[config.mk]
export PLATFORM = ihp-sg13g2
export DESIGN_NAME = spi_slave
export DESIGN_NICKNAME = d
export VERILOG_FILES = /design/src/rtl/spi_pkg.sv /design/src/rtl/spi_sync_edge.sv /design/src/rtl/spi_slave.sv
export SDC_FILE = /design/constraint.sdc
export NUM_CORES = 1
export LEC_CHECK = 0
export BUFFER_PORTS_ARGS = -buffer_cell sg13g2_buf_2
export CAP_MARGIN = 30
export CORE_MARGIN = 22
export CORE_UTILIZATION = 55
export DETAILED_ROUTE_END_ITERATION = 7
export PLACE_DENSITY = 0.84
export RECOVER_POWER = 100
export SLEW_MARGIN = 15
export SYNTH_ARGS = -nofsm -noshare
export SYNTH_HDL_FRONTEND = slang
export SYNTH_HIERARCHICAL = 1
export SYNTH_SLANG_ARGS = --single-unit
[constraint.sdc]
create_clock -name clk -period 2.3 [get_ports clk]
set_input_delay 0.115 -clock clk [delete_from_list [all_inputs] [get_ports clk]]
set_output_delay 0.115 -clock clk [all_outputs]
set_load 0.005 [all_outputs]
[src/rtl/spi_pkg.sv]
// spi_pkg: shared SPI constants and slave state encoding
package spi_pkg;
    localparam int   SPI_WIDTH = 8;
    localparam logic SPI_CPOL  = 1'b0;
    localparam logic SPI_CPHA  = 1'b0;
    typedef enum logic {IDLE, ACTIVE} state_t;
endpackage

[src/rtl/spi_sync_edge.sv]
// spi_sync_edge: N-stage input synchronizer with registered rise/fall strobes
module spi_sync_edge #(
    parameter int   STAGES = 2,
    parameter logic INIT   = 1'b0
) (
    input  logic clk,
    input  logic rst,
    input  logic d,
    output logic rise,
    output logic fall
);
    logic [STAGES-1:0] sync;
    logic prev;
    // synchronize the pin, then compare against the previous synchronized value
    always_ff @(posedge clk or negedge rst) begin
        if (!rst) begin
            sync <= {STAGES{INIT}};
            prev <= INIT;
            rise <= 1'b0;
            fall <= 1'b0;
        end else begin
            sync <= {sync[STAGES-2:0], d};
            prev <= sync[STAGES-1];
            rise <= sync[STAGES-1] & ~prev;
            fall <= ~sync[STAGES-1] & prev;
        end
    end
endmodule

[src/rtl/spi_slave.sv]
// spi_slave: oversampled SPI mode-0 slave with byte-wide tx/rx ports
module spi_slave
    import spi_pkg::*;
#(
    parameter int WIDTH       = SPI_WIDTH,
    parameter int SYNC_STAGES = 2
) (
    input  logic             clk,
    input  logic             rst,
    input  logic             sclk,
    input  logic             ss,
    input  logic             mosi,
    output logic             miso,
    output logic             miso_oe,
    input  logic [WIDTH-1:0] tx_data,
    input  logic             tx_valid,
    output logic             tx_ready,
    output logic [WIDTH-1:0] rx_data,
    output logic             rx_valid,
    output logic             busy,
    output logic             frame_err
);
    localparam int CW = $clog2(WIDTH);
    state_t state, state_n;
    logic [CW-1:0] cnt;
    logic [WIDTH-1:0] rx_shift, tx_shift, pend, rx_next;
    logic [SYNC_STAGES-1:0] mosi_sync;
    logic full, sclk_rise, sclk_fall, ss_rise, ss_fall;
    logic act, start, frame_done, load, accept;

    spi_sync_edge #(.STAGES(SYNC_STAGES), .INIT(1'b0)) u_sclk (
        .clk(clk), .rst(rst), .d(sclk), .rise(sclk_rise), .fall(sclk_fall)
    );
    spi_sync_edge #(.STAGES(SYNC_STAGES), .INIT(1'b1)) u_ss (
        .clk(clk), .rst(rst), .d(ss), .rise(ss_rise), .fall(ss_fall)
    );

    // ss rise beats a coincident sclk edge, so "act" excludes it
    assign act        = (state == ACTIVE) && !ss_rise;
    assign start      = (state == IDLE) && ss_fall;
    assign frame_done = act && sclk_rise && (cnt == CW'(WIDTH - 1));
    assign load       = start | frame_done;
    assign accept     = tx_valid & ~full;
    assign tx_ready   = ~full;
    assign rx_next    = {rx_shift[WIDTH-2:0], mosi_sync[SYNC_STAGES-1]};

    // mosi only needs synchronizing; sclk edges decide when to sample it
    always_ff @(posedge clk or negedge rst) begin
        if (!rst) mosi_sync <= '0;
        else      mosi_sync <= {mosi_sync[SYNC_STAGES-2:0], mosi};
    end

    // state register
    always_ff @(posedge clk or negedge rst) begin
        if (!rst) state <= IDLE;
        else      state <= state_n;
    end

    // next-state: select opens a frame, deselect closes it
    always_comb begin
        state_n = (state == IDLE) ? (ss_fall ? ACTIVE : IDLE) : (ss_rise ? IDLE : ACTIVE);
    end

    // outputs: MISO is driven only while selected
    always_comb begin
        busy    = (state == ACTIVE);
        miso_oe = busy;
        miso    = busy & tx_shift[WIDTH-1];
    end

    // datapath: pending buffer, shifters, bit counter and strobes
    always_ff @(posedge clk or negedge rst) begin
        if (!rst) begin
            cnt       <= '0;
            rx_shift  <= '0;
            tx_shift  <= '0;
            pend      <= '0;
            full      <= 1'b0;
            rx_data   <= '0;
            rx_valid  <= 1'b0;
            frame_err <= 1'b0;
        end else begin
            rx_valid  <= frame_done;
            frame_err <= (state == ACTIVE) && ss_rise && (cnt != '0);
            pend      <= accept ? tx_data : pend;
            full      <= accept | (full & ~load);
            if (load)
                tx_shift <= full ? pend : '0;
            else if (act && !sclk_rise && sclk_fall && cnt != '0)
                tx_shift <= tx_shift << 1;
            if (start || ((state == ACTIVE) && ss_rise)) begin
                cnt <= '0;
            end else if (act && sclk_rise) begin
                cnt      <= frame_done ? '0 : cnt + 1'b1;
                rx_shift <= rx_next;
            end
            if (frame_done) rx_data <= rx_next;
        end
    end
endmodule

# After elaboration in Yosys (flattened, before gate mapping)
# Cells that the tools add are included.
# W data, S select, Z words.
[totals]
register_bits = 50
inputBits = 14
out_inout_bits = 14
[op_classes]
add_sub_neg = 1
n_eq_ne = 1
mux = 9
bitwise = 17
reduce_logical = 16
[ops]
columns = ["op", "n"]
rows = [
  ["$mux W8", 3],
  ["$logic_and A1 B1 Y1", 9],
  ["$mux W3", 3],
  ["$not A1 Y1", 8],
  ["$and A1 B1 Y1", 7],
  ["$reduce_bool A2 Y1", 2],
  ["$add A3 B1 Y3 const B", 1],
  ["$eq A3 B3 Y1 const B", 1],
  ["$mux W1", 3],
  ["$reduce_bool A3 Y1", 1],
  ["$logic_not A1 Y1", 2],
  ["$or A1 B1 Y1", 2],
  ["$reduce_and A2 Y1", 1],
  ["$logic_or A1 B1 Y1", 1],
]

# Depth between registers and ports, before layout
# Gate-level depths: netlist of the first run.
[depth]
ltp_word = 8
depth_mapped = 6
ltp_nobuf = 4

# Modules after synthesis
# Netlist of the first run, hierarchy kept.
[by_module_without_submodules]
columns = ["module", "instances", "cells_each", "area_each_um2", "seq_area_each_um2"]
rows = [
  ["spi_slave", 1, 121, 3037.3, 1959.6],
  ["spi_sync_edge at u_ss", 1, 8, 268.5, 244.9],
  ["spi_sync_edge at u_sclk", 1, 7, 263.1, 244.9],
]

# Least setup slack after synthesis of the first run
# No wires, ideal clock.
[synth_timing]
path_type = "register to register"
from = "register state, in the netlist busy"
to = "register tx_shift[1]"
setup_ns = 0.122
t_arrival_ns = 0.984
required_ns = 2.178
path_slack_ns = 1.195
stages_incl_launch_ff = 5
n_path_buf = 0
path_cell_list = "dfrbpq_1 -> nand2b_1 -> nor4_2 -> mux2_1 -> mux2_1"
[synth_via]
elab_chain_len = 5
elab_cells_between_ends = 11
cone_classes = "mux: 1; bitwise: 2; reduce/logical: 8"
[synth_rtl]
columns = ["item", "line_no", "text"]
rows = [
  ["from (decl)", "spi_slave.sv:24", "state_t state, state_n;"],
  ["from (signal assigned)", "spi_slave.sv:56", "else state <= state_n;"],
  ["$logic_and A1 B1 Y1", "spi_slave.sv:39", "assign act = (state == ACTIVE) && !ss_rise;"],
  ["$logic_and A1 B1 Y1 (on tied branches) (2 in series)", "spi_slave.sv:41, spi_slave.sv:89", ""],
  ["$or A1 B1 Y1 or $logic_and A1 B1 Y1 (tied branches)", "spi_slave.sv:42, spi_slave.sv:89", ""],
  ["$mux W8 or $reduce_bool A2 Y1 (tied branches)", "--", ""],
  ["to (signal assigned)", "spi_slave.sv:88", "tx_shift <= full ? pend : '0;"],
  ["to (signal assigned)", "spi_slave.sv:90", "tx_shift <= tx_shift << 1;"],
  ["to (decl)", "spi_slave.sv:26", "logic [WIDTH-1:0] rx_shift, tx_shift, pend, rx_next;"],
]
# Parallel ways exist; a longest one is shown, timed or not.
# A chain may end at the register's enable or synchronous reset.

# Worst setup path in the final report of the first run
# Ends and elaborated chain as after synthesis.

==> results of run 1 <==
==> report_power, final <==
part           internal, µW  switching (µW)
Clock                   152             181
Combinational           203             109
Sequential             1470            83.1
Total                  1820             374
==> routing by layer <==
metal / wire, µm / up-vias
Metal3: 2000 / 6
Metal1: - / 601
Metal4: 16 / 0
Metal2: 2670 / 467
Metal5: 0 / -
==> flip-flops by register name (all words and copies together) (netlist names), 2 cells and up <==
signal,flops
pend,8
rx_data,8
tx_shift,8
rx_shift,7
cnt,3
mosi_sync,2
u_sclk/sync,2
u_ss/sync,2
==> layout by cell type (no fill, tap or decap), types with 2 or more instances in the layout <==
cell type,n
inv_1,11
nand2_1,2
nand2b_1,2
dlygate4sd3_1,3
nor2_1,7
mux2_1,38
buf_1,29
and2_1,9
nor2b_1,7
buf_2,12
dfrbpq_1,50
nor3_1,2
buf_4,9
xnor2_1,3
==> through the flow <==
| step | setup WS, ns | cell area [µm²] | hold WS (ns) | cells | total power (µW) |
|---|---|---|---|---|---|
| final | 0.650 | 4040 | 0.0693 | 189 | 2190 |
| after CTS | 0.930 | 4080 | 0.0621 | 189 | 2220 |
| after global routing | 0.481 | 4040 | 0.0550 | 189 | 2290 |
| after detailed placement | 0.954 | 3870 | 0.187 | 171 | 1890 |
| after floorplan | 1.19 | 3570 | 0.147 | 136 | 1780 |
| after global placement | 1.06 | 3870 | 0.185 | 171 | 1860 |
==> how the worst min path moves through the flow <==
stage | startpoint | end | slack [ns] | depth (start not counted)
6_report | tx_data[4] | pend[4] | 0.07 | 2
3_3_place_gp | mosi_sync[0] | mosi_sync[1] | 0.18 | 0
2_1_floorplan | mosi | mosi_sync[0] | 0.15 | 0
4_1_cts | rst | pend[3] | 0.06 | 1
5_1_grt | tx_data[4] | pend[4] | 0.06 | 2
3_5_place_dp | mosi_sync[0] | mosi_sync[1] | 0.19 | 0
==> logic make-up (layout without fill, tap and decap cells) <==
family	Yosys count	after routing	synth area share [%]
and+or+nand+nor	32	32	8.13
AOI/OAI and AO/OA	2	2	0.610
muxes	38	38	19.3
xor gates and xnor gates	3	3	1.22
buffers and inverters	11	64	2.08
DFF	50	50	68.6
==> layout make-up <==
cell class,instances,area (µm²)
Clock buffer,9,131
Clock inverter,6,32.7
Fill cell,299,2320
Sequential cell,50,2450
Inverter,5,27.2
Timing Repair Buffer,44,368
Multi-Input combinational cell,75,1030
==> flow_metrics.tcl, run 1 <==
set metrics [dict create \
    floorplan.initialDensity_pct 56.1 \
    die_width_um 125 \
    reg2regPathDepth 5 \
    hold_path.class "input port to flop" \
    period_share_pct 71.7 \
    synth_largest_type_area_fraction_pct 68.6 \
    syn_nets 150 \
    core_area_um2 6360 \
    grt_setup_unrepaired "no" \
    synth.ff_latch_count 50 \
    dieHeight_um 125 \
    setup.worst_path.end "tx_shift[1]" \
    utilization_pct 63.5 \
    synthDominantAreaCellType "dfrbpq_1" \
    totalWireLength_um 4680 \
    first_global_vias 1246 \
    synth.top_cells.by_area "dfrbpq_1 (69%), mux2_1 (19%), and2_1 (2.3%)" \
    critical_path_arrival_ns 1.77 \
    worstPathMaxFanout 8 \
    cts_inserted_buffers 9 \
    numPortBuffers 27 \
    rrSetupSlack_ns 0.65 \
    insertedDiodeCount 0 \
    cp.depth 5 \
    cellLeakagePower_uw 0.170 \
    finalSetupViolCount 0 \
    worstReg2RegEnd "tx_shift[1]" \
    remaining_antenna_violation_count 0 \
    finalSetupTns_ns 0 \
    critical_path.endpoint_type "flop" \
    fmax_mhz 606 \
    number_of_antenna_violations_at_the_first_check_in_global_routing 0 \
    timing.critical_path.cells "buf_1 > nand2b_1 > nor4_1 > mux2_1 > mux2_1" \
    startpoint "busy" \
    number_of_max_fanout_violations_in_the_final_report 0 \
    synth_sequential_area_ratio_pct 68.6 \
    max_cap_violations 0 \
    grt_util_metal4_pct 0 \
    ys.warnings.count 5 \
    top_level_ports 28 \
    synth.top_cells.by_count "dfrbpq_1 (50), mux2_1 (38), and2_1 (9)" \
    root_buffer "buf_4" \
    globalRoutemetal2Util_pct 12.2 \
    timing.clock.skew_ns 0.00258 \
    grt_busiest_layer "Metal2" \
    drt-pass1-iter-count 4 \
    grt_pass1_wl_um 7730 \
    post_synth_inst_count 136 \
    route.detailed.drc 0 \
    largest_net_degree_at_the_start_of_global_routing 9 \
    grt.overflow.total 0 \
    hpwl_um 3620 \
    drt_iter0_markers 84 \
    clock_tree.buffer_depth 2 \
    cts_setup_buffers 0 \
    worst-setup-path-type "flop to flop" \
    worst_r2r_startpoint "busy" \
    route.detailed.vias_per_inst 5.68 \
    synth_cell_types 17 \
    post_cts_hold_fix_bufs 3 \
    path_clk_slew_ns 0.05 \
    area.growth.synth_to_final_pct 13.3 \
    cts_h_tree_lvls 3 \
    post-route-min-period_ns 1.65 \
    final-max-slew-violation-count 0 \
    num_tap_cells 0 \
    cts_num_sinks 50 \
    powerDensity_nw_per_um2 543 \
    cp_peak_stage_delay_ns 0.67 \
    slew-limit-headroom_pct 66.5 \
    grtUsageTotal_pct 4.59 \
    detail_route.wl_per_cell_um 24.8 \
    grt_util_metal3_pct 6.87 \
    setup.worst_path.start_class "flop" \
    critical_path.slowest_cell "nor4_1" \
    cells_resized_by_post_cts_repair 0 \
    avgSynthCellArea_um2 26.2 \
    cp_common_cell "mux2_1" \
    max-vdd-ir-drop_uv 5470 \
    gp_routability_congestion 0.508 \
    synthFlopType "dfrbpq_1" \
    yosysMostFrequentCell "dfrbpq_1" \
    report.final.hold_viol_count 0 \
    row_count 21 \
    worstSkewPairLatency_ns 0.23 \
    nets 199 \
    tritoncts_clock_tree "built" \
    floorplan.die_area_um2 15500 \
    critical_path.top_delay_family "simple AND/OR/NAND/NOR gates" \
    critical_path_required_ns 2.42 \
    run_status "finished clean" \
    syn_area_um2 3570 \
    drive_above_1_share_pct 11.1 \
    worst_slew_pin_slew_ns 0.839 \
    vias 1074 \
    critPathBufInv 1 \
]
No activity file was read; power rests on OpenSTA's default activity.
==> run 2: changes to the inputs <==
Settings changed: CORE_UTILIZATION 55 to 50, PLACE_DENSITY 0.84 to 0.81.
Clock period 2.3 ns to 1.45 ns, I/O delays scaled along.
==> flow_metrics.tcl, run 2 (synthesis results as in run 1) <==
set metrics [dict create \
    cts_num_sinks 50 \
    route.detailed.vias_per_inst 5.75 \
    core_area_um2 6990 \
    rrSetupSlack_ns 0.24 \
    critical_path.endpoint_type "flop" \
    floorplan.die_area_um2 16500 \
    layout_common_cells "dfrbpq_1 (50), mux2_1 (38), buf_1 (29)" \
    max_cap_violations 0 \
    critical_path.slowest_cell "nor4_2" \
    drive_above_1_share_pct 11.6 \
    critical_path_arrival_ns 1.33 \
    hpwl_um 3820 \
    max-vdd-ir-drop_uv 5960 \
    cts_inserted_buffers 9 \
    cellLeakagePower_uw 0.206 \
    finalSetupViolCount 0 \
    cts_h_tree_lvls 3 \
    fin_worst_hold_slack_ns 0.0286 \
    nets 199 \
    mostFrequentLayoutCell "dfrbpq_1" \
    report.final.hold_viol_count 0 \
    metal3_length_um 2050 \
    die_width_um 128 \
    clock_tree.buffer_depth 2 \
    area.growth.synth_to_final_pct 13.6 \
    floorplan.initialDensity_pct 51.1 \
    grtUsageTotal_pct 4.65 \
    number_of_max_fanout_violations_in_the_final_report 0 \
    route.detailed.drc 0 \
    layout_top_registers "pend x8, rx_data x8, tx_shift x8" \
    drt-pass1-iter-count 4 \
    period_share_pct 83.5 \
    grt.overflow.total 0 \
    row_count 22 \
    post-route-min-period_ns 1.21 \
    cp_peak_stage_delay_ns 0.40 \
    num_tap_cells 0 \
    grt_setup_unrepaired "no" \
    setup.worst_path.start_class "flop" \
    numPortBuffers 27 \
    critical_path_required_ns 1.57 \
    final-max-slew-violation-count 0 \
    root_buffer "buf_4" \
    largest_net_degree_at_the_start_of_global_routing 9 \
    number_of_antenna_violations_at_the_first_check_in_global_routing 0 \
    cts_setup_buffers 0 \
    finalSetupTns_ns 0 \
    top_level_ports 28 \
    dieHeight_um 128 \
    worstPathMaxFanout 8 \
    detail_route.wl_per_cell_um 26.0 \
    slew-limit-headroom_pct 81.8 \
    run_status "finished clean" \
    cells_resized_by_post_cts_repair 0 \
    path_clk_slew_ns 0.05 \
    powerDensity_nw_per_um2 862 \
    worst-setup-path-type "flop to flop" \
    insertedDiodeCount 0 \
    hold_path.class "input port to flop" \
    wl_metal2_um 2830 \
    remaining_antenna_violation_count 0 \
    vias 1087 \
    timing.clock.skew_ns 0.00569 \
    grt_pass1_wl_um 8030 \
    drt_iter0_markers 32 \
    worstSkewPairLatency_ns 0.23 \
    cp_common_cell "mux2_1" \
    timing.critical_path.cells "nand2b_1 > nor4_2 > mux2_1 > mux2_1" \
    fillers 356 \
    top_layer "Metal4" \
    gp_routability_congestion 0.499 \
    tritoncts_clock_tree "built" \
    wl_metal4_um 34 \
    totalWireLength_um 4920 \
    fmax_mhz 826 \
    first_global_vias 1241 \
    worst_slew_pin_slew_ns 0.456 \
]
==> run 2: repair_timing <==
action                                 CTS  global route
setup endpoints to repair                0             0
endpoints found under the hold margin    3             0
hold buffers                             3             0
==> run 2: path summary, 6_finish.rpt <==
| check | startpoint | to | cells past startpoint |
|---|---|---|---|
| setup / recovery | busy | tx_shift[5] | 4 |
| hold / removal | tx_data[4] | pend[4] | 2 |
| setup reg to reg | busy | tx_shift[5] | 4 |
| hold reg to reg | mosi_sync[0] | mosi_sync[1] | 0 |
| max in group asynchronous | rst | rx_valid | 3 |
| min in group asynchronous | rst | pend[1] | 1 |
==> run 2: critical path: cells and delay by family, from the launching register on <==
family           cells  cell delay [ns]
DFF                  1             0.23
and+or+nand+nor      2             0.49
muxes                2             0.37
==> run 2: area by class of cell <==
type | count | area (µm²) | area share [%]
clock buffers | 9 | 131 | 3.22
clock inverters | 6 | 32.7 | 0.806
inverters | 5 | 27.2 | 0.671
multi-input cells | 75 | 1050 | 25.8
flip-flops and latches | 50 | 2450 | 60.4
repair buffers | 44 | 368 | 9.09
==> run 2: per-layer routing <==
| metal | GRT usage, % | vias to the layer above |
|---|---|---|
| Metal5 | 0 | - |
| Metal4 | 0 | 0 |
| Metal3 | 6.66 | 6 |
| Metal2 | 12.7 | 481 |
| Metal1 | - | 600 |
==> run 2: metrics by stage <==
| stage | util [%] | area [µm²] | power [µW] | cells | setup slack (ns) |
|---|---|---|---|---|---|
| 4_1_cts | 58.4 | 4080 | 3530 | 189 | 0.238 |
| 3_5_place_dp | 55.4 | 3870 | 2990 | 171 | 0.256 |
| 6_report | 58.0 | 4050 | 3490 | 189 | 0.240 |
| 3_3_place_gp | 55.4 | 3870 | 2940 | 171 | 0.320 |
| 2_1_floorplan | - | 3570 | 2820 | 136 | 0.345 |
| 5_1_grt | 58.0 | 4050 | 3630 | 189 | 0.180 |
==> run 2: where the power goes <==
group | total, µW | internal [µW] | switching (µW)
Sequential | 2460 | 2320 | 137
Combinational | 495 | 321 | 174
Clock | 539 | 241 | 297
==> run 3: changes to the inputs <==
Clock period 1.45 ns to 1 ns, I/O delays scaled along.
==> flow_metrics.tcl, run 3 (synthesis results as in run 1) <==
set metrics [dict create \
    finalSetupTns_ns -0.00445 \
    totalWireLength_um 4890 \
    rrSetupSlack_ns -0.004 \
    floorplan.initialDensity_pct 51.1 \
    mostFrequentLayoutCell "dfrbpq_1" \
    fin_worst_hold_slack_ns 0.0961 \
    utilization_pct 61.3 \
    path_clk_slew_ns 0.05 \
    grt.overflow.total 0 \
    critical_path_required_ns 1.11 \
    max-vdd-ir-drop_uv 10100 \
    layout_common_cells "dfrbpq_1 (48), mux2_1 (38), buf_1 (26)" \
    gp_routability_congestion 0.513 \
    drt-pass1-iter-count 3 \
    top_level_ports 28 \
    insertedDiodeCount 0 \
    critPathBufInv 1 \
    timing.critical_path.cells "nand2b_1 > nor4_2 > buf_8 > mux2_1 > mux2_1" \
    number_of_antenna_violations_at_the_first_check_in_global_routing 0 \
    critical_path.endpoint_type "flop" \
    violations "negative setup slack" \
    route.detailed.drc 0 \
    powerDensity_nw_per_um2 1190 \
    row_count 22 \
    numPortBuffers 27 \
    dieHeight_um 128 \
    cp_common_cell "mux2_1" \
    cts_setup_buffers 0 \
    critical_path.slowest_cell "dfrbpq_2" \
    number_of_max_fanout_violations_in_the_final_report 0 \
    grtUsageTotal_pct 4.44 \
    worst_slew_pin_slew_ns 0.241 \
    post-route-min-period_ns 1.00 \
    max_cap_violations 0 \
    cts_h_tree_lvls 3 \
    run_status "complete, but fails checks" \
    timing.clock.skew_ns 0.00500 \
    worstSkewPairLatency_ns 0.23 \
    num_tap_cells 0 \
    finalSetupViolCount 2 \
    clock_tree.buffer_depth 2 \
    report.final.hold_viol_count 0 \
    critical_path_arrival_ns 1.12 \
    remaining_antenna_violation_count 0 \
    vias 1110 \
    hold_path.class "input port to asynchronous set/reset pin" \
    cts_inserted_buffers 9 \
    first_global_vias 1201 \
    largest_net_degree_at_the_start_of_global_routing 9 \
    drt_iter0_markers 98 \
    worstPathMaxFanout 8 \
    cellLeakagePower_uw 0.198 \
    fmax_mhz 996 \
    slew-limit-headroom_pct 90.4 \
    floorplan.die_area_um2 16500 \
    hpwl_um 3420 \
    setup.worst_path.start_class "flop" \
    totalPowerFinal_uw 5110 \
    period_share_pct 100 \
    tritoncts_clock_tree "built" \
    worst-setup-path-type "flop to flop" \
    grt_pass1_wl_um 7480 \
    nets 212 \
    drive_above_1_share_pct 16.8 \
    area.growth.synth_to_final_pct 19.9 \
    root_buffer "buf_4" \
    cts_num_sinks 50 \
    die_width_um 128 \
    cp_peak_stage_delay_ns 0.19 \
    critical_path.top_delay_family "multiplexers" \
    final_critical_path_setup_slack_ns -0.00373 \
    layout_top_registers "pend x8, rx_data x8, tx_shift x8" \
    detail_route.wl_per_cell_um 24.2 \
    final-max-slew-violation-count 0 \
    grt_setup_unrepaired "yes" \
    route.detailed.vias_per_inst 5.50 \
    core_area_um2 6990 \
]
==> run 3: cell count changes in the layout (fill, tap and decap cells not counted) <==
cell and change:
buf_1 -3, dlygate4sd3_1 +8, nor2_2 +1, buf_2 +5
nor2b_2 +1, dfrbpq_2 +2, nor2b_1 -1, buf_8 +2
buf_4 +1, nor2_1 -1, dfrbpq_1 -2
==> run 3: path summary, 6_finish.rpt <==
| path | startpoint | endpoint | cells past startpoint |
|---|---|---|---|
| max | u_ss/rise | tx_shift[4] | 5 |
| min reg2reg | mosi_sync[0] | mosi_sync[1] | 0 |
| max in group asynchronous | rst | rx_data[5] | 3 |
| max reg2reg | u_ss/rise | tx_shift[4] | 5 |
| min | rst | pend[3] | 1 |
| min in group clk | tx_valid | full | 4 |
==> run 3: where the power goes <==
part,internal [µW],switching [µW],total [µW]
Sequential,3370,196,3570
Clock,350,430,780
Combinational,506,252,758
==> run 3: per-stage QoR <==
stage	worst slack, ns	std cells	area [µm²]
floorplan	-0.0810	136	3570
global placement	0.00963	176	3960
detailed placement	-0.0169	176	3960
CTS	0.00111	200	4270
global route	-0.0620	202	4280
finish	-0.00373	202	4280
==> run 3: per-layer routing <==
layer | GRT usage [%] | wire [µm] | up-vias
Metal5 | 0 | 0 | -
Metal4 | 0 | 48 | 0
Metal3 | 6.42 | 2050 | 8
Metal2 | 12.1 | 2800 | 471
Metal1 | - | - | 631
==> run 3: layout make-up <==
type / count / area [µm²]
clock buffers: 9 / 131
flip-flops and latches: 50 / 2450
repair buffers: 57 / 584
multi-input cells: 75 / 1050
fillers: 334 / 2710
clock inverters: 6 / 32.7
inverters: 5 / 27.2
==> run 3: worst reg2reg max path: stages, from the launching register on <==
cell and delay [ns]:
dfrbpq_2 0.19, nand2b_1 0.09, nor4_2 0.18, buf_8 0.13, mux2_1 0.16, mux2_1 0.12
==> run 3: repair_timing <==
item / CTS / global route
setup endpoints to repair: 8 / 13
pin swaps: 1 / 1
endpoints found under the hold margin: 9 / 2
hold buffers: 9 / 2
resized for setup: 1 / 2
